The PDK used here is ASAP7 with modified .lib files: the timing, capacitance and power values were changed, while the .lef, .gds and wire RC files are unchanged. All results below are for the modified .lib, and differ from what the original PDK gives.

**config.mk**
```make
export PLATFORM = asap7
export DESIGN_NAME = risc_core_mc
export DESIGN_NICKNAME = d
export VERILOG_FILES = /design/src/rtl/risc_pkg.sv /design/src/rtl/risc_alu.sv /design/src/rtl/risc_core_mc.sv
export SDC_FILE = /design/constraint.sdc
export NUM_CORES = 1
export LEC_CHECK = 0
export BUFFER_PORTS_ARGS = -buffer_cell BUFx2_ASAP7_75t_R
export CORE_MARGIN = 1
export CORE_UTILIZATION = 40
export CORNER = TC
export DETAILED_ROUTE_END_ITERATION = 10
export PLACE_DENSITY_LB_ADDON = 0.3
export SLEW_MARGIN = 20
export SYNTH_ARGS = -nofsm -noshare
export SYNTH_HDL_FRONTEND = slang
export SYNTH_SLANG_ARGS = --single-unit
export TC_NLDM_LIB_FILES = /design/modified/asap7sc7p5t_AO_RVT_TT_nldm_211120.lib /design/modified/asap7sc7p5t_INVBUF_RVT_TT_nldm_220122.lib /design/modified/asap7sc7p5t_OA_RVT_TT_nldm_211120.lib /design/modified/asap7sc7p5t_SIMPLE_RVT_TT_nldm_211120.lib /design/modified/asap7sc7p5t_SEQ_RVT_TT_nldm_220123.lib
```
**constraint.sdc**
```tcl
# times in ps, capacitances in fF
create_clock -name clk -period 410 [get_ports clk]
set_input_delay 20.5 -clock clk [delete_from_list [all_inputs] [get_ports clk]]
set_output_delay 20.5 -clock clk [all_outputs]
set_load 2 [all_outputs]
```
**src/rtl/risc_pkg.sv**
```systemverilog
// risc_pkg: shared definitions for the multi-cycle RISC core.
//   - instruction field bit positions
//   - opcode and ALU funct encodings
//   - FSM state encoding
package risc_pkg;

  // Instruction word layout (16 bits)
  localparam int OP_LSB    = 13;
  localparam int RD_LSB    = 11;
  localparam int RS1_LSB   = 9;
  localparam int RS2_LSB   = 7;
  localparam int FUNCT_LSB = 0;
  localparam int IMM_LSB   = 0;
  localparam int IMM_W     = 8;

  // Opcodes
  localparam logic [2:0] OP_ALU   = 3'b000;
  localparam logic [2:0] OP_ADDI  = 3'b001;
  localparam logic [2:0] OP_LOAD  = 3'b010;
  localparam logic [2:0] OP_STORE = 3'b011;
  localparam logic [2:0] OP_JUMP  = 3'b100;
  localparam logic [2:0] OP_BEQZ  = 3'b101;
  localparam logic [2:0] OP_LI    = 3'b110;
  localparam logic [2:0] OP_HALT  = 3'b111;

  // ALU funct codes
  localparam logic [2:0] F_ADD = 3'b000;
  localparam logic [2:0] F_SUB = 3'b001;
  localparam logic [2:0] F_AND = 3'b010;
  localparam logic [2:0] F_OR  = 3'b011;
  localparam logic [2:0] F_XOR = 3'b100;

  typedef enum logic [2:0] {
    S_FETCH,
    S_DECODE,
    S_EXEC,
    S_MEM,
    S_WB,
    S_IO_RD,
    S_IO_WR,
    S_HALT
  } state_t;

endpackage

```
**src/rtl/risc_alu.sv**
```systemverilog
// risc_alu: combinational ALU, funct-selected, modulo 2^DATA_W.
//   a_i, b_i  : operands
//   funct_i   : operation select
//   y_o       : result
//   ok_o      : 1 when funct_i is a defined operation (else the op is a NOP)
module risc_alu
  import risc_pkg::*;
#(
  parameter int DATA_W = 8
) (
  input  logic [DATA_W-1:0] a_i,
  input  logic [DATA_W-1:0] b_i,
  input  logic [2:0]        funct_i,
  output logic [DATA_W-1:0] y_o,
  output logic              ok_o
);

  always_comb begin
    y_o  = '0;
    ok_o = 1'b1;
    case (funct_i)
      F_ADD:   y_o = a_i + b_i;
      F_SUB:   y_o = a_i - b_i;
      F_AND:   y_o = a_i & b_i;
      F_OR:    y_o = a_i | b_i;
      F_XOR:   y_o = a_i ^ b_i;
      default: ok_o = 1'b0;
    endcase
  end

endmodule

```
**src/rtl/risc_core_mc.sv**
```systemverilog
// risc_core_mc: multi-cycle 4-register RISC core with FETCH/DECODE/EXEC/
// MEM/WB/IO_RD/IO_WR/HALT sequencing.
//   clk, reset           : rising-edge clock, synchronous active-low reset
//   imem_addr/imem_data  : instruction ROM (data one cycle after address)
//   dmem_*               : data RAM (read data one cycle after address)
//   io_rd_*              : input port handshake (core drives ready)
//   io_wr_*              : output port handshake (core drives valid/data)
//   pc, halted           : current PC and HALT status
module risc_core_mc
  import risc_pkg::*;
#(
  parameter int                DATA_W  = 8,
  parameter int                ADDR_W  = 8,
  parameter logic [ADDR_W-1:0] IO_ADDR = {ADDR_W{1'b1}}
) (
  input  logic              clk,
  input  logic              reset,
  output logic [ADDR_W-1:0] imem_addr,
  input  logic [15:0]       imem_data,
  output logic [ADDR_W-1:0] dmem_addr,
  output logic              dmem_we,
  output logic [DATA_W-1:0] dmem_wdata,
  input  logic [DATA_W-1:0] dmem_rdata,
  output logic              io_rd_ready,
  input  logic              io_rd_valid,
  input  logic [DATA_W-1:0] io_rd_data,
  output logic              io_wr_valid,
  input  logic              io_wr_ready,
  output logic [DATA_W-1:0] io_wr_data,
  output logic [ADDR_W-1:0] pc,
  output logic              halted
);

  state_t              state_q;
  logic [ADDR_W-1:0]   pc_q;
  logic [2:0]          op_q;
  logic [1:0]          rd_q;
  logic [2:0]          funct_q;
  logic [IMM_W-1:0]    imm_q;
  logic [DATA_W-1:0]   a_q, b_q, c_q;   // rs1, rs2, rd operand values
  logic [DATA_W-1:0]   res_q;
  logic                wen_q;
  logic [DATA_W-1:0]   rf_q [4];
  logic [ADDR_W-1:0]   dmem_addr_q;
  logic                dmem_we_q;
  logic [DATA_W-1:0]   dmem_wdata_q;
  logic                io_rd_ready_q;
  logic                io_wr_valid_q;
  logic [DATA_W-1:0]   io_wr_data_q;
  logic                halted_q;

  logic [DATA_W-1:0]   imm_d;
  logic [ADDR_W-1:0]   imm_a;
  logic [ADDR_W-1:0]   ea;
  logic [ADDR_W-1:0]   pc_inc;
  logic [DATA_W-1:0]   alu_b;
  logic [2:0]          alu_f;
  logic [DATA_W-1:0]   alu_y;
  logic                alu_ok;

  // R0 is hard-wired to zero on every read path.
  function automatic logic [DATA_W-1:0] rf_rd(input logic [1:0] idx);
    return (idx == 2'd0) ? '0 : rf_q[idx];
  endfunction

  assign imm_d  = DATA_W'(imm_q);
  assign imm_a  = ADDR_W'(imm_q);
  assign ea     = ADDR_W'(a_q) + imm_a;
  assign pc_inc = pc_q + ADDR_W'(1);

  // ADDI reuses the adder with the immediate as second operand.
  assign alu_b = (op_q == OP_ADDI) ? imm_d : b_q;
  assign alu_f = (op_q == OP_ADDI) ? F_ADD : funct_q;

  risc_alu #(.DATA_W(DATA_W)) u_alu (
    .a_i     (a_q),
    .b_i     (alu_b),
    .funct_i (alu_f),
    .y_o     (alu_y),
    .ok_o    (alu_ok)
  );

  always_ff @(posedge clk) begin
    if (!reset) begin
      state_q       <= S_FETCH;
      pc_q          <= '0;
      op_q          <= OP_ALU;
      rd_q          <= '0;
      funct_q       <= '0;
      imm_q         <= '0;
      a_q           <= '0;
      b_q           <= '0;
      c_q           <= '0;
      res_q         <= '0;
      wen_q         <= 1'b0;
      for (int i = 0; i < 4; i++) rf_q[i] <= '0;
      dmem_addr_q   <= '0;
      dmem_we_q     <= 1'b0;
      dmem_wdata_q  <= '0;
      io_rd_ready_q <= 1'b0;
      io_wr_valid_q <= 1'b0;
      io_wr_data_q  <= '0;
      halted_q      <= 1'b0;
    end else begin
      dmem_we_q <= 1'b0;
      case (state_q)
        S_FETCH: state_q <= S_DECODE;

        S_DECODE: begin
          op_q    <= imem_data[OP_LSB +: 3];
          rd_q    <= imem_data[RD_LSB +: 2];
          funct_q <= imem_data[FUNCT_LSB +: 3];
          imm_q   <= imem_data[IMM_LSB +: IMM_W];
          a_q     <= rf_rd(imem_data[RS1_LSB +: 2]);
          b_q     <= rf_rd(imem_data[RS2_LSB +: 2]);
          c_q     <= rf_rd(imem_data[RD_LSB +: 2]);
          if (imem_data[OP_LSB +: 3] == OP_HALT) begin
            state_q  <= S_HALT;
            halted_q <= 1'b1;
          end else begin
            state_q <= S_EXEC;
          end
        end

        S_EXEC: begin
          case (op_q)
            OP_ALU, OP_ADDI: begin
              res_q   <= alu_y;
              wen_q   <= alu_ok;
              state_q <= S_WB;
            end
            OP_LI: begin
              res_q   <= imm_d;
              wen_q   <= 1'b1;
              state_q <= S_WB;
            end
            OP_JUMP: begin
              pc_q    <= imm_a;
              state_q <= S_FETCH;
            end
            OP_BEQZ: begin
              pc_q    <= (c_q == '0) ? imm_a : pc_inc;
              state_q <= S_FETCH;
            end
            OP_LOAD: begin
              if (ea == IO_ADDR) begin
                io_rd_ready_q <= 1'b1;
                state_q       <= S_IO_RD;
              end else begin
                dmem_addr_q <= ea;
                wen_q       <= 1'b1;
                state_q     <= S_MEM;
              end
            end
            OP_STORE: begin
              // The I/O address never reaches the RAM port.
              if (ea == IO_ADDR) begin
                io_wr_valid_q <= 1'b1;
                io_wr_data_q  <= c_q;
                state_q       <= S_IO_WR;
              end else begin
                dmem_addr_q  <= ea;
                dmem_wdata_q <= c_q;
                dmem_we_q    <= 1'b1;
                state_q      <= S_MEM;
              end
            end
            default: begin
              state_q  <= S_HALT;
              halted_q <= 1'b1;
            end
          endcase
        end

        // Store: RAM writes on this edge. Load: RAM samples the address here.
        S_MEM: begin
          if (op_q == OP_STORE) begin
            pc_q    <= pc_inc;
            state_q <= S_FETCH;
          end else begin
            state_q <= S_WB;
          end
        end

        S_WB: begin
          if (wen_q && rd_q != 2'd0)
            rf_q[rd_q] <= (op_q == OP_LOAD) ? dmem_rdata : res_q;
          wen_q   <= 1'b0;
          pc_q    <= pc_inc;
          state_q <= S_FETCH;
        end

        S_IO_RD: begin
          if (io_rd_valid) begin
            io_rd_ready_q <= 1'b0;
            if (rd_q != 2'd0) rf_q[rd_q] <= io_rd_data;
            pc_q    <= pc_inc;
            state_q <= S_FETCH;
          end
        end

        S_IO_WR: begin
          if (io_wr_ready) begin
            io_wr_valid_q <= 1'b0;
            pc_q          <= pc_inc;
            state_q       <= S_FETCH;
          end
        end

        S_HALT:  state_q <= S_HALT;
        default: state_q <= S_FETCH;
      endcase
    end
  end

  assign imem_addr   = pc_q;
  assign pc          = pc_q;
  assign halted      = halted_q;
  assign dmem_addr   = dmem_addr_q;
  assign dmem_we     = dmem_we_q;
  assign dmem_wdata  = dmem_wdata_q;
  assign io_rd_ready = io_rd_ready_q;
  assign io_wr_valid = io_wr_valid_q;
  assign io_wr_data  = io_wr_data_q;

endmodule

```
**asap7_excerpts/config.mk**
```make
# From asap7/config.mk (excerpt)
# A value set with ?= is a default, which the design's own settings replace.
export DONT_USE_CELLS          = *x1p*_ASAP7* *xp*_ASAP7*
export DONT_USE_CELLS          += SDF* ICG*
export IO_PLACER_H             ?= M4
export IO_PLACER_V             ?= M5
export PLACE_DENSITY ?= 0.60
export MIN_ROUTING_LAYER       ?= M2
export MIN_CLK_ROUTING_LAYER   ?= M4
export MAX_ROUTING_LAYER       ?= M7
```
**asap7_excerpts/tech.lef**
```lef
# From asap7/lef/asap7_tech_1x_201209.lef (excerpt)
LAYER M1
  TYPE ROUTING ;
  DIRECTION VERTICAL ;
  PITCH 0.036 ;
  WIDTH 0.018 ;
END M1
LAYER M2
  TYPE ROUTING ;
  DIRECTION HORIZONTAL ;
  WIDTH 0.018 ;
  PITCH 0.045 0.036 ;
END M2
LAYER M3
  TYPE ROUTING ;
  DIRECTION VERTICAL ;
  PITCH 0.036 ;
  WIDTH 0.018 ;
END M3
LAYER M4
  TYPE ROUTING ;
  DIRECTION HORIZONTAL ;
  PITCH 0.048 ;
  WIDTH 0.024 ;
END M4
LAYER M5
  TYPE ROUTING ;
  DIRECTION VERTICAL ;
  PITCH 0.048 ;
  WIDTH 0.024 ;
END M5
LAYER M6
  TYPE ROUTING ;
  DIRECTION HORIZONTAL ;
  PITCH 0.064 ;
  WIDTH 0.032 ;
END M6
LAYER M7
  TYPE ROUTING ;
  DIRECTION VERTICAL ;
  PITCH 0.064 ;
  WIDTH 0.032 ;
  TYPE ROUTING ;
  DIRECTION VERTICAL ;
END M7
# From asap7/lef/asap7sc7p5t_28_R_1x_220121a.lef (excerpt)
SITE asap7sc7p5t
  CLASS CORE ;
  SIZE 0.054 BY 0.270 ;
END asap7sc7p5t
```
**asap7_excerpts/setRC.tcl**
```tcl
# From asap7/setRC.tcl (excerpt)
# Resistance in kohm and capacitance in fF, per um of wire. Final timing uses extracted values instead.
set_layer_rc -layer M2 -resistance 4.62311E-02 -capacitance 1.84542E-01
set_layer_rc -layer M3 -resistance 3.63251E-02 -capacitance 1.53955E-01
set_layer_rc -layer M4 -resistance 2.03083E-02 -capacitance 1.89434E-01
set_layer_rc -layer M5 -resistance 1.93005E-02 -capacitance 1.71593E-01
set_layer_rc -layer M6 -resistance 1.18619E-02 -capacitance 1.76146E-01
set_layer_rc -layer M7 -resistance 1.25311E-02 -capacitance 1.47030E-01
set_wire_rc -signal -resistance 3.23151E-02 -capacitance 1.73323E-01
set_wire_rc -clock -resistance 5.13971E-02 -capacitance 1.44549E-01
```
**asap7_excerpts/modified/cells.lib**
```liberty
/* modified .lib: these are not the original PDK's values */
/* Excerpt of the modified library that the flow read. It holds, for a selection of cell families,
   the type with the most instances after synthesis (run 1). Some cells of the worst setup path
   after layout (run 1) are included. Delay tables are given for some arcs of that path, cut to the
   rows and columns near its slews and loads. Where several tables fit an arc's edges, the slowest
   sets its delay; tables that set no delay on this path are left out. The other tables are samples,
   cut to their first index points. All files have the units and conditions of the first. Other
   cells, attributes and tables are omitted. */
/* /design/modified/asap7sc7p5t_AO_RVT_TT_nldm_211120.lib (modified) */
library (asap7sc7p5t_AO_RVT_TT_nldm_211120) {
  delay_model : table_lookup;
  capacitive_load_unit (1,ff);
  leakage_power_unit : "1pW";
  time_unit : "1ps";
  voltage_unit : "1V";
  nom_voltage : 0.7;
  lu_table_template (delay_template_7x7_x1) {
    variable_1 : input_net_transition;
    variable_2 : total_output_net_capacitance;
  }
  cell (AO21x1_ASAP7_75t_R) {
    area : 0.08748;
    leakage_power () {
      value : 114.053;
    }
    pin (Y) {
      direction : output;
      function : "(A1 * A2) + (B)";
    }
    pin (A1) {
      direction : input;
      capacitance : 0.4337;
      rise_capacitance : 0.4337;
      fall_capacitance : 0.427034;
    }
    pin (A2) {
      direction : input;
      capacitance : 0.444616;
      rise_capacitance : 0.444616;
      fall_capacitance : 0.444296;
    }
    pin (B) {
      direction : input;
      capacitance : 0.445175;
      rise_capacitance : 0.440318;
      fall_capacitance : 0.445175;
    }
  }
  cell (AO32x1_ASAP7_75t_R) {
    area : 0.11664;
    pin (Y) {
      direction : output;
      function : "(A1 * A2 * A3) + (B1 * B2)";
      timing () {
        related_pin : "A3";
        timing_sense : positive_unate;
        timing_type : combinational;
        when : "(A1 * A2 * B1 * !B2)";
        cell_fall (delay_template_7x7_x1) {
          index_1 ("5, 10");
          index_2 ("0.72, 1.44, 2.88");
          values ( \
            "27.7583, 30.9675, 36.248", \
            "29.0664, 32.2641, 37.5952" \
          );
        }
      }
    }
    pin (A1) {
      direction : input;
      capacitance : 0.391871;
      rise_capacitance : 0.388839;
      fall_capacitance : 0.391871;
    }
    pin (A2) {
      direction : input;
      capacitance : 0.32516;
      rise_capacitance : 0.32516;
      fall_capacitance : 0.322282;
    }
    pin (A3) {
      direction : input;
      capacitance : 0.362955;
      rise_capacitance : 0.362955;
      fall_capacitance : 0.35962;
    }
    pin (B1) {
      direction : input;
      capacitance : 0.34558;
      rise_capacitance : 0.34558;
      fall_capacitance : 0.345569;
    }
    pin (B2) {
      direction : input;
      capacitance : 0.312884;
      rise_capacitance : 0.312884;
      fall_capacitance : 0.30847;
    }
  }
}
/* /design/modified/asap7sc7p5t_INVBUF_RVT_TT_nldm_220122.lib (modified) */
library (asap7sc7p5t_INVBUF_RVT_TT_nldm_211120) {
  lu_table_template (delay_template_7x7_x1) {
    variable_1 : input_net_transition;
    variable_2 : total_output_net_capacitance;
  }
  power_lut_template (power_template_7x7_x1) {
    variable_1 : input_transition_time;
    variable_2 : total_output_net_capacitance;
  }
  cell (BUFx2_ASAP7_75t_R) {
    area : 0.0729;
    leakage_power () {
      value : 117.326;
    }
    pin (Y) {
      direction : output;
      function : "A";
      timing () {
        related_pin : "A";
        timing_sense : positive_unate;
        timing_type : combinational;
        cell_rise (delay_template_7x7_x1) {
          index_1 ("5, 10");
          index_2 ("1.44, 2.88, 5.76");
          values ( \
            "9.5979, 11.477, 14.8632", \
            "10.6054, 12.445, 15.8933" \
          );
        }
      }
      internal_power () {
        related_pin : "A";
        rise_power (power_template_7x7_x1) {
          index_1 ("5, 10");
          index_2 ("1.44, 2.88");
          values ( \
            "0.116441, 0.12201", \
            "0.113999, 0.119105" \
          );
        }
      }
    }
    pin (A) {
      direction : input;
      capacitance : 0.539622;
      rise_capacitance : 0.539622;
      fall_capacitance : 0.539572;
    }
  }
  cell (INVx1_ASAP7_75t_R) {
    area : 0.04374;
    leakage_power () {
      value : 60.3674;
    }
    pin (Y) {
      direction : output;
      function : "!A";
    }
    pin (A) {
      direction : input;
      capacitance : 0.595131;
      rise_capacitance : 0.595131;
      fall_capacitance : 0.594861;
    }
  }
  cell (INVx3_ASAP7_75t_R) {
    area : 0.0729;
    pin (Y) {
      direction : output;
      function : "!A";
      timing () {
        related_pin : "A";
        timing_sense : negative_unate;
        timing_type : combinational;
        cell_fall (delay_template_7x7_x1) {
          index_1 ("20, 40, 80");
          index_2 ("5.76, 11.52, 23.04");
          values ( \
            "10.7786, 15.4374, 24.3294", \
            "14.3929, 20.274, 29.5142", \
            "19.2462, 27.3781, 39.3385" \
          );
        }
      }
    }
    pin (A) {
      direction : input;
      capacitance : 1.69619;
      rise_capacitance : 1.69511;
      fall_capacitance : 1.69619;
    }
  }
}
/* /design/modified/asap7sc7p5t_OA_RVT_TT_nldm_211120.lib (modified) */
library (asap7sc7p5t_OA_RVT_TT_nldm_211120) {
  lu_table_template (delay_template_7x7_x1) {
    variable_1 : input_net_transition;
    variable_2 : total_output_net_capacitance;
  }
  power_lut_template (power_template_7x7_x1) {
    variable_1 : input_transition_time;
    variable_2 : total_output_net_capacitance;
  }
  cell (OA211x2_ASAP7_75t_R) {
    area : 0.11664;
    leakage_power () {
      value : 209.149;
    }
    pin (Y) {
      direction : output;
      function : "(A1 * B * C) + (A2 * B * C)";
      timing () {
        related_pin : "A1";
        timing_sense : positive_unate;
        timing_type : combinational;
        cell_rise (delay_template_7x7_x1) {
          index_1 ("5, 10, 20");
          index_2 ("1.44, 2.88, 5.76");
          values ( \
            "12.7641, 14.7955, 18.187", \
            "13.4478, 15.4816, 18.8692", \
            "14.9495, 16.976, 20.3535" \
          );
        }
      }
      internal_power () {
        related_pin : "C";
        when : "(!A1 * A2 * B)";
        rise_power (power_template_7x7_x1) {
          index_1 ("5, 10");
          index_2 ("1.44, 2.88, 5.76");
          values ( \
            "0.169679, 0.175253, 0.182374", \
            "0.167902, 0.173601, 0.181211" \
          );
        }
      }
    }
    pin (A1) {
      direction : input;
      capacitance : 0.375831;
      rise_capacitance : 0.372005;
      fall_capacitance : 0.375831;
    }
    pin (A2) {
      direction : input;
      capacitance : 0.398019;
      rise_capacitance : 0.397821;
      fall_capacitance : 0.398019;
    }
    pin (B) {
      direction : input;
      capacitance : 0.303235;
      rise_capacitance : 0.303235;
      fall_capacitance : 0.298413;
    }
    pin (C) {
      direction : input;
      capacitance : 0.31143;
      rise_capacitance : 0.31143;
      fall_capacitance : 0.304809;
    }
  }
}
/* /design/modified/asap7sc7p5t_SIMPLE_RVT_TT_nldm_211120.lib (modified) */
library (asap7sc7p5t_SIMPLE_RVT_TT_nldm_211120) {
  lu_table_template (delay_template_7x7_x1) {
    variable_1 : input_net_transition;
    variable_2 : total_output_net_capacitance;
  }
  cell (AND3x1_ASAP7_75t_R) {
    area : 0.08748;
    leakage_power () {
      value : 101.768;
    }
    pin (Y) {
      direction : output;
      function : "(A * B * C)";
      timing () {
        related_pin : "B";
        timing_sense : positive_unate;
        timing_type : combinational;
        cell_fall (delay_template_7x7_x1) {
          index_1 ("10, 20, 40, 80");
          index_2 ("0.72, 1.44");
          values ( \
            "11.1249, 12.9433", \
            "13.4356, 15.2582", \
            "16.9094, 18.7989", \
            "21.6407, 23.6351" \
          );
        }
      }
    }
    pin (A) {
      direction : input;
      capacitance : 0.566165;
      rise_capacitance : 0.565538;
      fall_capacitance : 0.566165;
    }
    pin (B) {
      direction : input;
      capacitance : 0.530894;
      rise_capacitance : 0.530894;
      fall_capacitance : 0.519457;
    }
    pin (C) {
      direction : input;
      capacitance : 0.530198;
      rise_capacitance : 0.530198;
      fall_capacitance : 0.517706;
    }
  }
  cell (MAJx2_ASAP7_75t_R) {
    area : 0.13122;
    leakage_power () {
      value : 326.424;
    }
    pin (Y) {
      direction : output;
      function : "(A * B) + (A * C) + (B * C)";
      timing () {
        related_pin : "C";
        timing_sense : positive_unate;
        timing_type : combinational;
        when : "(!A * B)";
        cell_fall (delay_template_7x7_x1) {
          index_1 ("5, 10, 20");
          index_2 ("1.44, 2.88");
          values ( \
            "19.5139, 22.0709", \
            "20.6837, 23.2438", \
            "22.7564, 25.3171" \
          );
        }
      }
    }
    pin (A) {
      direction : input;
      capacitance : 0.597618;
      rise_capacitance : 0.597254;
      fall_capacitance : 0.597618;
    }
    pin (B) {
      direction : input;
      capacitance : 1.12771;
      rise_capacitance : 1.11877;
      fall_capacitance : 1.12771;
    }
    pin (C) {
      direction : input;
      capacitance : 0.95901;
      rise_capacitance : 0.95901;
      fall_capacitance : 0.958178;
    }
  }
  cell (NAND2x1_ASAP7_75t_R) {
    area : 0.08748;
    leakage_power () {
      value : 114.044;
    }
    pin (Y) {
      direction : output;
      function : "(!A) + (!B)";
      timing () {
        related_pin : "A";
        timing_sense : negative_unate;
        timing_type : combinational;
        cell_rise (delay_template_7x7_x1) {
          index_1 ("20, 40, 80, 160");
          index_2 ("0.72, 1.44");
          values ( \
            "8.9779, 10.6901", \
            "12.159, 14.4326", \
            "16.639, 19.8631", \
            "23.0469, 27.4471" \
          );
        }
      }
    }
    pin (A) {
      direction : input;
      capacitance : 0.990183;
      rise_capacitance : 0.990183;
      fall_capacitance : 0.953971;
    }
    pin (B) {
      direction : input;
      capacitance : 0.990331;
      rise_capacitance : 0.988843;
      fall_capacitance : 0.990331;
    }
  }
  cell (NOR2x1_ASAP7_75t_R) {
    area : 0.08748;
    leakage_power () {
      value : 107.502;
    }
    pin (Y) {
      direction : output;
      function : "(!A * !B)";
      timing () {
        related_pin : "A";
        timing_sense : negative_unate;
        timing_type : combinational;
        cell_rise (delay_template_7x7_x1) {
          index_1 ("5, 10");
          index_2 ("0.72, 1.44");
          values ( \
            "7.59685, 9.89336", \
            "8.8276, 11.1422" \
          );
        }
      }
    }
    pin (A) {
      direction : input;
      capacitance : 1.01137;
      rise_capacitance : 0.97338;
      fall_capacitance : 1.01137;
    }
    pin (B) {
      direction : input;
      capacitance : 1.02735;
      rise_capacitance : 1.02735;
      fall_capacitance : 1.02486;
    }
  }
  cell (OR3x1_ASAP7_75t_R) {
    area : 0.08748;
    leakage_power () {
      value : 112.617;
    }
    pin (Y) {
      direction : output;
      function : "(A) + (B) + (C)";
    }
    pin (A) {
      direction : input;
      capacitance : 0.496868;
      rise_capacitance : 0.496868;
      fall_capacitance : 0.495106;
    }
    pin (B) {
      direction : input;
      capacitance : 0.464572;
      rise_capacitance : 0.455064;
      fall_capacitance : 0.464572;
    }
    pin (C) {
      direction : input;
      capacitance : 0.464812;
      rise_capacitance : 0.454417;
      fall_capacitance : 0.464812;
    }
  }
  cell (OR5x1_ASAP7_75t_R) {
    area : 0.11664;
    pin (Y) {
      direction : output;
      function : "(A) + (B) + (C) + (D) + (E)";
      timing () {
        related_pin : "B";
        timing_sense : positive_unate;
        timing_type : combinational;
        cell_fall (delay_template_7x7_x1) {
          index_1 ("10, 20");
          index_2 ("0.72, 1.44");
          values ( \
            "33.4897, 37.1695", \
            "35.2085, 38.8922" \
          );
        }
      }
    }
    pin (A) {
      direction : input;
      capacitance : 0.433995;
      rise_capacitance : 0.433995;
      fall_capacitance : 0.432849;
    }
    pin (B) {
      direction : input;
      capacitance : 0.39452;
      rise_capacitance : 0.384851;
      fall_capacitance : 0.39452;
    }
    pin (C) {
      direction : input;
      capacitance : 0.393125;
      rise_capacitance : 0.383179;
      fall_capacitance : 0.393125;
    }
    pin (D) {
      direction : input;
      capacitance : 0.393654;
      rise_capacitance : 0.383914;
      fall_capacitance : 0.393654;
    }
    pin (E) {
      direction : input;
      capacitance : 0.424993;
      rise_capacitance : 0.414548;
      fall_capacitance : 0.424993;
    }
  }
  cell (XNOR2x2_ASAP7_75t_R) {
    area : 0.16038;
    leakage_power () {
      value : 395.017;
    }
    pin (Y) {
      direction : output;
      function : "(A * B) + (!A * !B)";
      timing () {
        related_pin : "A";
        timing_sense : negative_unate;
        timing_type : combinational;
        when : "!B";
        cell_rise (delay_template_7x7_x1) {
          index_1 ("5, 10, 20");
          index_2 ("1.44, 2.88");
          values ( \
            "19.9643, 22.2537", \
            "20.8904, 23.1738", \
            "22.6388, 24.9197" \
          );
        }
      }
    }
    pin (A) {
      direction : input;
      capacitance : 0.700312;
      rise_capacitance : 0.697243;
      fall_capacitance : 0.700312;
    }
    pin (B) {
      direction : input;
      capacitance : 0.677051;
      rise_capacitance : 0.677051;
      fall_capacitance : 0.601754;
    }
  }
}
/* /design/modified/asap7sc7p5t_SEQ_RVT_TT_nldm_220123.lib (modified) */
library (asap7sc7p5t_SEQ_RVT_TT_nldm_220123) {
  lu_table_template (delay_template_7x7) {
    variable_1 : input_net_transition;
    variable_2 : total_output_net_capacitance;
  }
  power_lut_template (passive_power_template_7x1) {
    variable_1 : input_transition_time;
  }
  cell (DFFHQNx1_ASAP7_75t_R) {
    area : 0.2916;
    leakage_power () {
      value : 298.658;
    }
    pin (QN) {
      direction : output;
      function : "IQN";
      timing () {
        related_pin : "CLK";
        timing_sense : non_unate;
        timing_type : rising_edge;
        cell_rise (delay_template_7x7) {
          index_1 ("5, 10, 20");
          index_2 ("1.44, 2.88");
          values ( \
            "48.1354, 55.5163", \
            "49.7454, 57.1279", \
            "52.7769, 60.1585" \
          );
        }
      }
    }
    pin (CLK) {
      direction : input;
      capacitance : 0.384536;
      rise_capacitance : 0.384318;
      fall_capacitance : 0.384536;
      internal_power () {
        when : "(!D * !QN)";
        fall_power (passive_power_template_7x1) {
          index_1 ("5, 10");
          values ( \
            "0.59679, 0.593221" \
          );
        }
      }
    }
    pin (D) {
      direction : input;
      capacitance : 0.452646;
      rise_capacitance : 0.452646;
      fall_capacitance : 0.450122;
    }
    ff (IQN,IQNN) {
      clocked_on : "CLK";
      next_state : "!D";
    }
  }
}
```
(results with the modified .lib)
; ---- The excerpt's cells in the synthesized netlist (run 1)
[synth_cell_usage]
columns = cell_type, count, area_um2
row1 = BUFx2, 120, 8.748
row2 = DFFHQNx1, 109, 31.784
row3 = INVx1, 102, 4.461
row4 = OA211x2, 93, 10.848
row5 = NAND2x1, 86, 7.523
row6 = AO21x1, 51, 4.461
row7 = OR3x1, 39, 3.412
row8 = AND3x1, 29, 2.537
row9 = MAJx2, 19, 2.493
row10 = XNOR2x2, 18, 2.887
row11 = NOR2x1, 17, 1.487
row12 = AO32x1, 3, 0.350
row13 = OR5x1, 1, 0.117
row14 = INVx3, 1, 0.073
row15 = other types (29), 191, 23.197
row16 = all cells, 879, 104.378

; ---- Slew, load and delay along the final worst setup path (run 1)
; Loads are pin plus wire capacitance. Wire resistance can move a delay away from a plain table lookup.
[layout_launch]
path_kind = register -> register
launch_clock_arrival_ps = 35.8
[layout_arcs]
columns = cell_type, arc, edges, input_wire_delay_ps, input_transition_ps, fanout, output_load_fF, cell_delay_ps
row1 = DFFHQNx1, CLK -> QN, rise -> rise, 0.0, 16.0, 2, 2.41, 56.5
row2 = INVx3, A -> Y, rise -> fall, 0.2, 31.1, 17, 11.95, 17.6
row3 = AND3x1, B -> Y, fall -> fall, 0.9, 25.2, 1, 0.50, 13.8
row4 = AO21x1, B -> Y, fall -> fall, 0.0, 4.9, 4, 2.86, 26.9
row5 = OR2x2, B -> Y, fall -> fall, 0.2, 23.1, 1, 0.74, 21.5
row6 = XNOR2x2, A -> Y, fall -> rise, 0.1, 7.2, 1, 2.06, 21.3
row7 = FAx1, B -> CON, rise -> fall, 0.1, 10.7, 1, 0.70, 12.5
row8 = INVx1, A -> Y, fall -> rise, 0.0, 18.5, 2, 3.22, 15.7
row9 = FAx1, B -> CON, rise -> fall, 0.2, 23.5, 5, 3.74, 28.2
row10 = NAND2x1, A -> Y, fall -> rise, 0.2, 45.2, 1, 0.77, 12.9
row11 = AOI211x1, A1 -> Y, rise -> fall, 0.1, 12.6, 1, 0.49, 13.7
row12 = OR5x1, B -> Y, fall -> fall, 0.0, 17.4, 1, 1.41, 38.2
row13 = MAJx2, B -> Y, fall -> fall, 0.2, 17.5, 2, 1.89, 23.9
row14 = MAJx2, C -> Y, fall -> fall, 0.1, 10.9, 1, 1.02, 20.1
row15 = MAJx2, C -> Y, fall -> fall, 0.1, 9.5, 1, 1.25, 20.2
row16 = XNOR2x1, B -> Y, fall -> fall, 0.1, 9.4, 1, 0.42, 12.4
row17 = AO32x1, A3 -> Y, fall -> fall, 0.0, 6.8, 1, 0.49, 27.2
[layout_path_end]
arrival_time_ps = 420.9
required_time_ps = 443.7
path_slack_ps = 22.8

(results with the modified .lib)
==> results of run 1 <==
==> logic make-up after synthesis <==
logic type,after synthesis,synth area share [%]
DFF,109,30.45
and+or+nand+nor,233,20.34
AOI/OAI and AO/OA,256,28.13
buffers and inverters,228,13.26
adders and majority gates,23,3.171
xor gates and xnor gates,30,4.651
==> worst max-delay path, cell delays in order (launching register included) <==
cell	delay, ps
DFFHQNx1	56
INVx3	18
AND3x1	14
AO21x1	27
OR2x2	22
XNOR2x2	21
FAx1	12
INVx1	16
FAx1	28
NAND2x1	13
AOI211x1	14
OR5x1	38
MAJx2	24
MAJx2	20
MAJx2	20
XNOR2x1	12
AO32x1	27
==> metal layers <==
metal | global-route usage (%) | vias up
M1 | - | 2911
M2 | 20.13 | 4038
M3 | 15.72 | 416
M4 | 2.688 | 59
M5 | 2.308 | 0
M6 | 0 | 0
M7 | 0 | -
==> layout make-up <==
cell class,count,area share (%)
flip-flops and latches,109,29.51
multi-input cells,542,54.55
clock buffers,11,1.083
repair buffers,96,6.659
clock inverters,5,0.7986
well taps,118,3.194
inverters,103,4.210
==> power breakdown <==
group | switching (uW) | total, uW | internal [uW] | leakage [uW]
logic | 571 | 1230 | 663 | 0.0840
registers | 92.6 | 561 | 468 | 0.0313
clock network | 98.1 | 136 | 38.4 | 0.00179
==> synthesized netlist by cell type, types with 3 or more instances <==
master,instances
OA21x2,36
OAI22x1,8
OA211x2,93
INVx1,102
OR3x1,39
NOR3x1,4
BUFx2,120
AO32x1,3
AO21x1,51
NOR2x1,17
AOI21x1,8
FAx1,4
AND4x1,4
BUFx3,3
XOR2x2,9
XNOR2x2,18
AND2x2,19
DFFHQNx1,109
AO22x1,6
MAJx2,19
AND3x1,29
NAND2x1,86
AO221x1,21
OR4x1,5
OR2x2,22
OAI21x1,22
==> sequential cells by signal (all words and copies together), names as in the netlist, 6 cells and up <==
| name | flops |
|---|---|
| imem_addr | 8 |
| a_q | 8 |
| rf_q | 24 |
| io_wr_data | 8 |
| res_q | 8 |
| dmem_addr | 8 |
| b_q | 8 |
| dmem_wdata | 8 |
| imm_a | 6 |
| c_q | 8 |
==> path summary, 6_finish.rpt <==
kind	to	startpoint	slack (ps)	cells past startpoint
min	rd_q[1]	imem_data[12]	4	2
min reg2reg	rf_q[2][1]	rf_q[2][1]	50	2
max	res_q[7]	op_q[0]	23	16
max reg2reg	res_q[7]	op_q[0]	23	16
==> per-stage QoR <==
step / cells / power (uW) / worst slack [ps] / hold slack, ps / instance area (sq um)
floorplan: 879 / 1703 / 10.67 / 32.06 / 104.4
global placement: 963 / 1799 / 27.17 / 34.05 / 105.3
detailed placement: 963 / 1796 / 23.97 / 33.85 / 105.3
CTS: 984 / 1931 / 23.91 / 3.227 / 107.7
global route: 984 / 1999 / 12.63 / 2.658 / 107.7
finish: 984 / 1931 / 22.84 / 4.155 / 107.7
==> impl_metrics.csv, run 1 <==
group,metric,value,unit
run,maxCapViolations,0,
sta,min_period_over_period,94.43,%
die,rows,59,
sta,slew_violations,0,
clocking,cts_setup_buffers,0,
grt,grt_pass1_vias,6464,
routing,ant_nets,0,
routing,routed.top_layer,"M5",
final_layout,final_util,42.02,%
die,die_h,18.15,um
routing,drt-vias-per-instance,7.545,
final_layout,layout_commonest_cell,"DFFHQNx1",
sta,fin_crit,387.2,ps
worst_setup_path,worst_ep_arrival_time,421,ps
final_layout,n_fill_cell,1332,
die,fp.dieW,18.15,um
final_layout,drive_above_1_share,39.03,%
grt,grt_pass1_wl,3458,um
worst_setup_path,cp-end-kind,"register",
grt,grt.total_usage,8.329,%
routing,drt_iter0_drc,268,
clocking,cts_tree,"built",
clocking,cts-htree-levels,3,
clocking,root_buffer,"BUFx4",
grt,grt_max_degree,84,
worst_setup_path,worstSetupPathType,"register to register",
final_layout,area_growth,3.199,%
outcome,status,"finished clean",
grt,overflow,0,
pwr,ir_drop,6.737,mV
clocking,ctsHoldBuffers,5,
routing,dr.pass1.iters,4,
final_layout,regArea,31.78,sq um
sta,finalSetupViolCount,0,
routing,vias,7424,
sta,relSlewSlack,46.87,%
synth,synth_cell_types,43,
clocking,cts_resized,0,
synth,synthTopCellsByArea,"DFFHQNx1 30%, OA211x2 10%, BUFx2 8.4%",
routing,drc,0,
final_layout,finalNetCount,901,
sta,skew,3.316,ps
routing,post_drt_wl_per_cell,2.340,um
synth,postSynthCellCount,879,
place,hpwl,1721,um
worst_setup_path,cp-start-kind,"register",
synth,ys_async_sr_fraction,0,%
sta,rsz0062_at_grt,"no",
sta,fmax,2.583,GHz
routing,wl,2303,um
worst_setup_path,crit_fanout,17,
synth,synth_ff_type,"DFFHQNx1",
clocking,clock_path_buffers,2,
die,core-area,256.3,sq um
die,design.die.area,329.5,sq um
routing,wl_m4,231,um
clocking,clk_pin_slew,19,ps
place,portBuffers,79,
synth,synth_seq_cells,109,
synth,netlist_area,104.4,sq um
pwr,power_per_cell_area,17930,nW/um^2
place,gp_congestion,0.5804,
routing,m2_length,945,um
final_layout,n_antenna_cell,0,
final_layout,final_cell_mix,"109 x DFFHQNx1, 102 x INVx1, 93 x OA211x2",
synth,yosys_warnings,1,
synth,yosysTopAreaCellShare,30.45,%
die,start_util,40.72,%
synth,ys_seq_area_share,30.45,%
clocking,clock_latency,38,ps
sta,tns,0,ps
clocking,clock-sinks,109,
min_path,hold_path_class,"input port to register",
routing,wl_m3,1057,um
synth,yosysTopAreaCell,"DFFHQNx1",
pwr,leakage,0.1172,uW
clocking,cts_buffers,9,
synth,synth_area_per_cell,0.1187,sq um
worst_setup_path,critPathRequiredTime,444,ps
die,io_pins,80,
synth,synth.net_count,919,
sta,hold_viol,0,
final_layout,multi_input_comb_area,58.76,sq um
sta,tightest_slew,170.0,ps
Power figures use the tool's default switching activity.
==> inputs of run 2 (changes only) <==
SYNTH_HIERARCHICAL = 1   (was unset)
SYNTH_MINIMUM_KEEP_SIZE = 0   (was unset)
(results with the modified .lib)
==> run 2 against run 1 <==
Against the previous run:
- synthesized cell count increased by 8.0%
- sequential share of layout area shrank 2.0 points
- critical endpoint unchanged
- first-iteration DRC count down 11%
- global-route usage decreased by 0.23 points
- worst hold slack lost 0.60 ps
- core utilization up 0.19 points
- critical path type unchanged
==> impl_metrics.csv, run 2 <==
group,metric,value,unit
die,design.die.area,349.7,sq um
sta,relSlewSlack,60.14,%
final_layout,n_antenna_cell,0,
sta,tns,0,ps
synth,synth_cell_types,46,
sta,fmax,2.609,GHz
place,hpwl,1799,um
synth,postSynthCellCount,949,
routing,vias,7970,
die,die_h,18.70,um
pwr,leakage,0.1240,uW
synth,yosysTopAreaCellShare,28.49,%
clocking,clk_pin_slew,19,ps
final_layout,final_cell_mix,"109 x DFFHQNx1, 102 x INVx1, 96 x NAND2x1",
synth,synth_ff_type,"DFFHQNx1",
pwr,ir_drop,5.971,mV
clocking,root_buffer,"BUFx4",
pwr,power_per_cell_area,15280,nW/um^2
clocking,cts_buffers,9,
min_path,hold_path_class,"input port to register",
synth,synth_common_cells,"112 x BUFx2, 109 x DFFHQNx1, 102 x INVx1",
worst_setup_path,endpoint,"res_q[7]",
worst_setup_path,cp-start-kind,"register",
grt,grt_pass1_wl,3636,um
routing,dr.pass1.iters,4,
sta,slew_violations,0,
clocking,clock_path_buffers,2,
worst_setup_path,crit_fanout,9,
final_layout,finalNetCount,974,
grt,grt_max_degree,91,
routing,ant_nets,0,
worst_setup_path,worst_ep_arrival_time,416,ps
die,io_pins,80,
sta,min_period_over_period,93.47,%
worst_setup_path,crit_start,"op_q[0]",
synth,yosysTopAreaCell,"DFFHQNx1",
place,gp_congestion,0.5897,
grt,grt.total_usage,8.098,%
worst_setup_path,worstSetupPathType,"register to register",
place,portBuffers,79,
synth,synthTopCellsByArea,"DFFHQNx1 28%, OA211x2 8.2%, NAND2x1 7.5%",
final_layout,n_fill_cell,1396,
synth,synth_seq_cells,109,
final_layout,top_register,"rf_q",
final_layout,drive_above_1_share,37.77,%
worst_setup_path,r2r_slack,27,ps
worst_setup_path,r2r_end,"res_q[7]",
die,fp.dieW,18.70,um
worst_setup_path,worst_r2r_path_depth,16,
worst_setup_path,cp-end-kind,"register",
clocking,clock-sinks,109,
clocking,cts-htree-levels,3,
die,rows,61,
clocking,cts_setup_buffers,0,
worst_setup_path,cpPeakStageDelay,74,ps
outcome,status,"finished clean",
worst_setup_path,critPathRequiredTime,443,ps
clocking,cts_tree,"built",
worst_setup_path,critPathSlowestCell,"DFFHQNx1",
worst_setup_path,reg2reg_from,"op_q[0]",
pwr,p_total,1767,uW
routing,drc,0,
sta,hold_viol,0,
routing,drt-vias-per-instance,7.505,
synth,synth_area_per_cell,0.1175,sq um
worst_setup_path,path_cells,"NOR2x1, NOR2x1, NOR2x1, NAND2x1, AND2x2, XNOR2x2, FAx1, INVx1, FAx1, INVx1, AO32x1, AO22x2, XOR2x1, AO21x2, AO21x1, OA211x2",
synth,yosys_warnings,33,
routing,drt_iter0_drc,239,
clocking,clock_latency,39,ps
routing,post_drt_wl_per_cell,2.224,um
sta,fin_crit,383.2,ps
synth,ys_seq_area_share,28.49,%
synth,synth.net_count,988,
worst_setup_path,path_common_cell,"NOR2x1",
sta,rsz0062_at_grt,"no",
sta,skew,4.128,ps
synth,yosysMostFrequentCell,"BUFx2",
grt,overflow,0,
die,core-area,273.9,sq um
synth,ys_async_sr_fraction,0,%
run,maxCapViolations,0,
final_layout,largest_register_ffs,24,
sta,tightest_slew,127.6,ps
final_layout,area_growth,3.659,%
routing,wl,2362,um
final_layout,layout_commonest_cell,"DFFHQNx1",
synth,netlist_area,111.6,sq um
min_path,min_path_cells,3,
die,start_util,40.72,%
sta,finalSetupViolCount,0,
grt,grt_pass1_vias,6856,
-- run 2: cell types whose count changed in the layout (fill, tap and decap cells not counted), sizes merged, moves of 10 or more --
cell,change
AO31,+10
OA211,-15
AND3,+11
AND2,+15
AO32,+12
NAND2,+10
OR3,-14
NOR2,+18
AO21,+23
OR4,+11
-- run 2: worst max-delay path, delay by kind of cell, from the launching register on --
family	cells	cell delay, ps
compound gates	5	111
simple gates	5	93
flops	1	74
xor+xnor	2	41
fa+ha+maj	2	36
buf+inv	2	22
-- run 2: report_power, final --
group          switching, uW  total, uW  leakage [uW]  internal (uW)
clock network            113        149       0.00229           36.5
logic                    514       1120        0.0903            606
registers               64.0        497        0.0313            433
total                    691       1770         0.124           1080
-- run 2: cells by family after synthesis --
kind of cell / count (synthesis) / share of synthesized area [%]
AND/OR/NAND/NOR: 290 / 23.58
adder cells (fa/ha/maj): 13 / 1.725
buffers and inverters: 224 / 12.26
XOR/XNOR: 37 / 5.359
AO/OA/AOI/OAI: 276 / 28.58
flip-flops: 109 / 28.49
-- run 2: worst min path at each step --
stage | from | endpoint
detailed placement | imem_data[4] | imm_a[4]
global route | imem_data[2] | imm_a[2]
floorplan | imem_data[2] | imm_a[2]
finish | imem_data[2] | imm_a[2]
global placement | imem_data[4] | imm_a[4]
CTS | imem_data[2] | imm_a[2]
-- run 2: area by class of cell --
| type | instances | area (sq um) | area share, % |
|---|---|---|---|
| multi-input cells | 616 | 66.09 | 57.16 |
| flip-flops and latches | 109 | 31.78 | 27.49 |
| repair buffers | 97 | 7.232 | 6.254 |
| inverters | 102 | 4.461 | 3.858 |
| well taps | 122 | 3.558 | 3.077 |
| clock inverters | 7 | 1.589 | 1.374 |
| clock buffers | 9 | 0.9185 | 0.7944 |
-- run 2: routing by layer --
metal / vias to the layer above / GRT usage [%] / routed length, um
M1: 3171 / - / -
M2: 4335 / 21.11 / 1043
M3: 426 / 15.02 / 1074
M4: 38 / 2.054 / 204
M5: 0 / 1.479 / 38
M6: 0 / 0 / 0
M7: - / 0 / 0
-- run 2: through the flow --
| step | utilization (%) | hold WS [ps] | instances | setup slack (ps) | cell area [sq um] |
|---|---|---|---|---|---|
| finish | 42.21 | 3.552 | 1062 | 26.78 | 115.6 |
| global placement | 41.11 | 33.83 | 1039 | 39.29 | 112.6 |
| floorplan | - | 33.94 | 949 | 3.465 | 111.6 |
| detailed placement | 41.11 | 33.87 | 1039 | 37.15 | 112.6 |
| CTS | 42.21 | 1.967 | 1062 | 30.51 | 115.6 |
| global route | 42.21 | 1.337 | 1062 | 13.06 | 115.6 |
-- run 2: timing repair --
action / in CTS / in global routing
gates resized for setup: 0 / 0
endpoints found under the hold margin: 17 / 0
hold buffers: 7 / 0
==> inputs of run 3 (changes only) <==
ABC_AREA = 1   (was unset)
(results with the modified .lib)
==> run 3 against run 2 <==
Against the previous run:
- critical path depth rose by 8
- setup slack improved by 20 ps
- critical endpoint unchanged
- sequential share of layout area fell by 2.1 points
- synthesized cell count rose by 19%
- maximum frequency rose by 5.5%
- first-iteration DRC count fell by 23%
- clock-buffer cell count rose by 4
- global-route usage rose by 0.10 points
- non-clock buffer count rose by 13
- highest routed layer unchanged
==> impl_metrics.csv, run 3 <==
group,metric,value,unit
grt,grt.total_usage,8.200,%
synth,synth.net_count,1164,
place,placed_cells,1246,
worst_setup_path,critPathSlowestCell,"DFFHQNx1",
final_layout,n_antenna_cell,0,
place,gp_congestion,0.5939,
worst_setup_path,r2r_end,"res_q[7]",
sta,hold_viol,0,
worst_setup_path,endpoint,"res_q[7]",
routing,dr.pass1.iters,5,
synth,postSynthCellCount,1125,
grt,grt_pass1_wl,3857,um
die,fp.dieW,19.18,um
worst_setup_path,cp-end-kind,"register",
final_layout,top_register,"rf_q",
clocking,clock-sinks,109,
synth,synth_common_cells,"269 x INVx1, 159 x NAND2x1, 112 x AO21x1",
worst_setup_path,worst_r2r_path_depth,24,
synth,synth_area_per_cell,0.1050,sq um
place,hpwl,1920,um
min_path,hold_path_class,"input port to register",
die,die_h,19.18,um
synth,synthTopCellsByArea,"DFFHQNx1 27%, NAND2x1 12%, OAI21x1 11%",
routing,post_drt_wl_per_cell,1.932,um
final_layout,drive_above_1_share,21.72,%
routing,wl_m3,1223,um
worst_setup_path,r2r_slack,47,ps
routing,m2_length,1047,um
sta,finalSetupViolCount,0,
grt,grt_max_degree,61,
final_layout,final_util,42.96,%
worst_setup_path,path_common_cell,"INVx1",
die,start_util,40.57,%
final_layout,finalNonFillerCells,1286,
final_layout,largest_register_ffs,24,
clocking,root_buffer,"BUFx4",
synth,yosysTopAreaCellShare,26.91,%
final_layout,n_fill_cell,1606,
synth,ys_async_sr_fraction,0,%
synth,yosysMostFrequentCell,"INVx1",
clocking,cts_resized,0,
die,rows,63,
final_layout,final_cell_mix,"269 x INVx1, 159 x NAND2x1, 112 x AO21x1",
worst_setup_path,crit_fanout,17,
pwr,p_clk_share,9.5,%
synth,synth_seq_cells,109,
sta,rsz0062_at_grt,"no",
sta,fin_hold_ws,1.829,ps
clocking,cts_tree,"built",
worst_setup_path,cpPeakStageDelay,69,ps
run,maxCapViolations,0,
worst_setup_path,worst_ep_arrival_time,391,ps
sta,skew,3.425,ps
routing,wl_m4,170,um
worst_setup_path,critPathRequiredTime,438,ps
die,design.die.area,368.0,sq um
worst_setup_path,cp-start-kind,"register",
clocking,cts-htree-levels,3,
pwr,power_per_cell_area,13530,nW/um^2
sta,relSlewSlack,58.46,%
routing,ant_nets,0,
routing,drt_iter0_drc,184,
sta,slew_violations,0,
clocking,cts_setup_buffers,0,
routing,drt-vias-per-instance,6.608,
routing,wl,2484,um
die,core-area,291.2,sq um
worst_setup_path,worstSetupPathType,"register to register",
clocking,clock_path_buffers,2,
final_layout,finalNetCount,1194,
synth,ys_seq_area_share,26.91,%
pwr,p_sw,786.4,uW
pwr,p_comb_share,62.8,%
place,portBuffers,79,
pwr,ir_drop,4.128,mV
min_path,hold_path.startpoint,"imem_data[4]",
synth,yosys_warnings,33,
worst_setup_path,crit_start,"op_q[0]",
synth,netlist_area,118.1,sq um
routing,vias,8498,
final_layout,area_growth,5.900,%
synth,synth_cell_types,39,
clocking,clock_latency,38,ps
pwr,intPower,905.9,uW
grt,overflow,0,
sta,min_period_over_period,88.58,%
routing,drc,0,
synth,synth_ff_type,"DFFHQNx1",
synth,yosysTopAreaCell,"DFFHQNx1",
grt,grt_pass1_vias,7788,
pwr,leakage,0.1324,uW
clocking,cts_buffers,9,
final_layout,layout_commonest_cell,"INVx1",
outcome,status,"finished clean",
clocking,clk_pin_slew,17,ps
sta,tightest_slew,132.9,ps
worst_setup_path,reg2reg_from,"op_q[0]",
die,io_pins,80,
clocking,ctsHoldBuffers,20,
sta,tns,0,ps
pwr,p_sw_share,46.47,%
pwr,p_seq_share,27.7,%
worst_setup_path,path_cells,"NOR2x1, NAND2x1, BUFx3, NAND2x1, INVx1, NAND3x2, NAND2x1, XOR2x2, INVx1, FAx1, INVx1, FAx1, INVx1, NAND3x1, OAI21x1, INVx2, OAI21x1, NAND2x1, INVx1, OAI21x1, AO21x1, INVx1, NAND2x1, OA211x2",
sta,fmax,2.753,GHz
sta,fin_crit,363.2,ps
run 3: cell types whose count changed after synthesis, moves of 38 or more:
| cell | delta |
|---|---|
| OAI21x1 | +80 |
| BUFx2 | -38 |
| INVx1 | +167 |
| NAND2x1 | +63 |
| AO21x1 | +39 |
| OA211x2 | -39 |
run 3: area by class of cell:
cell class,instances,area [sq um],area share [%]
multi-input combinational,639,66.18,52.90
sequential,109,31.78,25.41
inverter,286,13.05,10.43
timing repair buffer,110,8.121,6.492
tap,126,3.674,2.937
clock buffer,13,1.808,1.445
clock inverter,3,0.4811,0.3846
run 3: power groups by stage:
stage / logic (uW) / registers (uW) / clock network (uW)
final: 1060 / 470 / 160
after global routing: 1120 / 473 / 172
after CTS: 1060 / 470 / 163
after detailed placement: 1060 / 481 / 0
after global placement: 1050 / 482 / 0
after floorplan: 994 / 462 / 0
run 3: critical path: cells and delay by family (launching register included):
kind,cells,cell delay (ps)
buf+inv,8,89
simple gates,8,88
flops,1,69
compound gates,5,46
fa+ha+maj,2,37
xor+xnor,1,22
run 3: metal layers:
layer / vias to the layer above / part of all wire [%] / track usage [%]
M2: 4592 / 42 / 19.34
M7: - / 0 / 0
M5: 0 / 1.7 / 1.239
M1: 3524 / - / -
M3: 333 / 49 / 16.91
M4: 49 / 6.8 / 2.242
M6: 0 / 0 / 0
run 3: how the worst min path moves through the flow:
stage / endpoint / cells past startpoint
final: imm_a[4] / 3
after global routing: funct_q[0] / 3
after CTS: imm_a[5] / 3
after detailed placement: imm_a[5] / 2
after global placement: imm_a[5] / 2
after floorplan: state_q[1] / 4
run 3: logic make-up (layout without fill, tap and decap cells):
| kind of cell | Yosys count | in the layout | share of synthesized area, % |
|---|---|---|---|
| AO/OA/AOI/OAI | 328 | 328 | 30.39 |
| XOR/XNOR | 18 | 18 | 2.481 |
| adder cells (fa/ha/maj) | 3 | 3 | 0.5184 |
| buffers and inverters | 377 | 412 | 17.07 |
| flip-flops | 109 | 109 | 26.91 |
| AND/OR/NAND/NOR | 290 | 290 | 22.64 |
run 3: stage by stage:
| step | worst slack, ps | power (uW) | cell area, sq um |
|---|---|---|---|
| after global routing | 36.95 | 1766 | 125.1 |
| after CTS | 50.34 | 1697 | 124.8 |
| after global placement | 56.39 | 1535 | 121.1 |
| after floorplan | 58.56 | 1457 | 118.1 |
| final | 46.81 | 1692 | 125.1 |
| after detailed placement | 52.69 | 1539 | 121.1 |
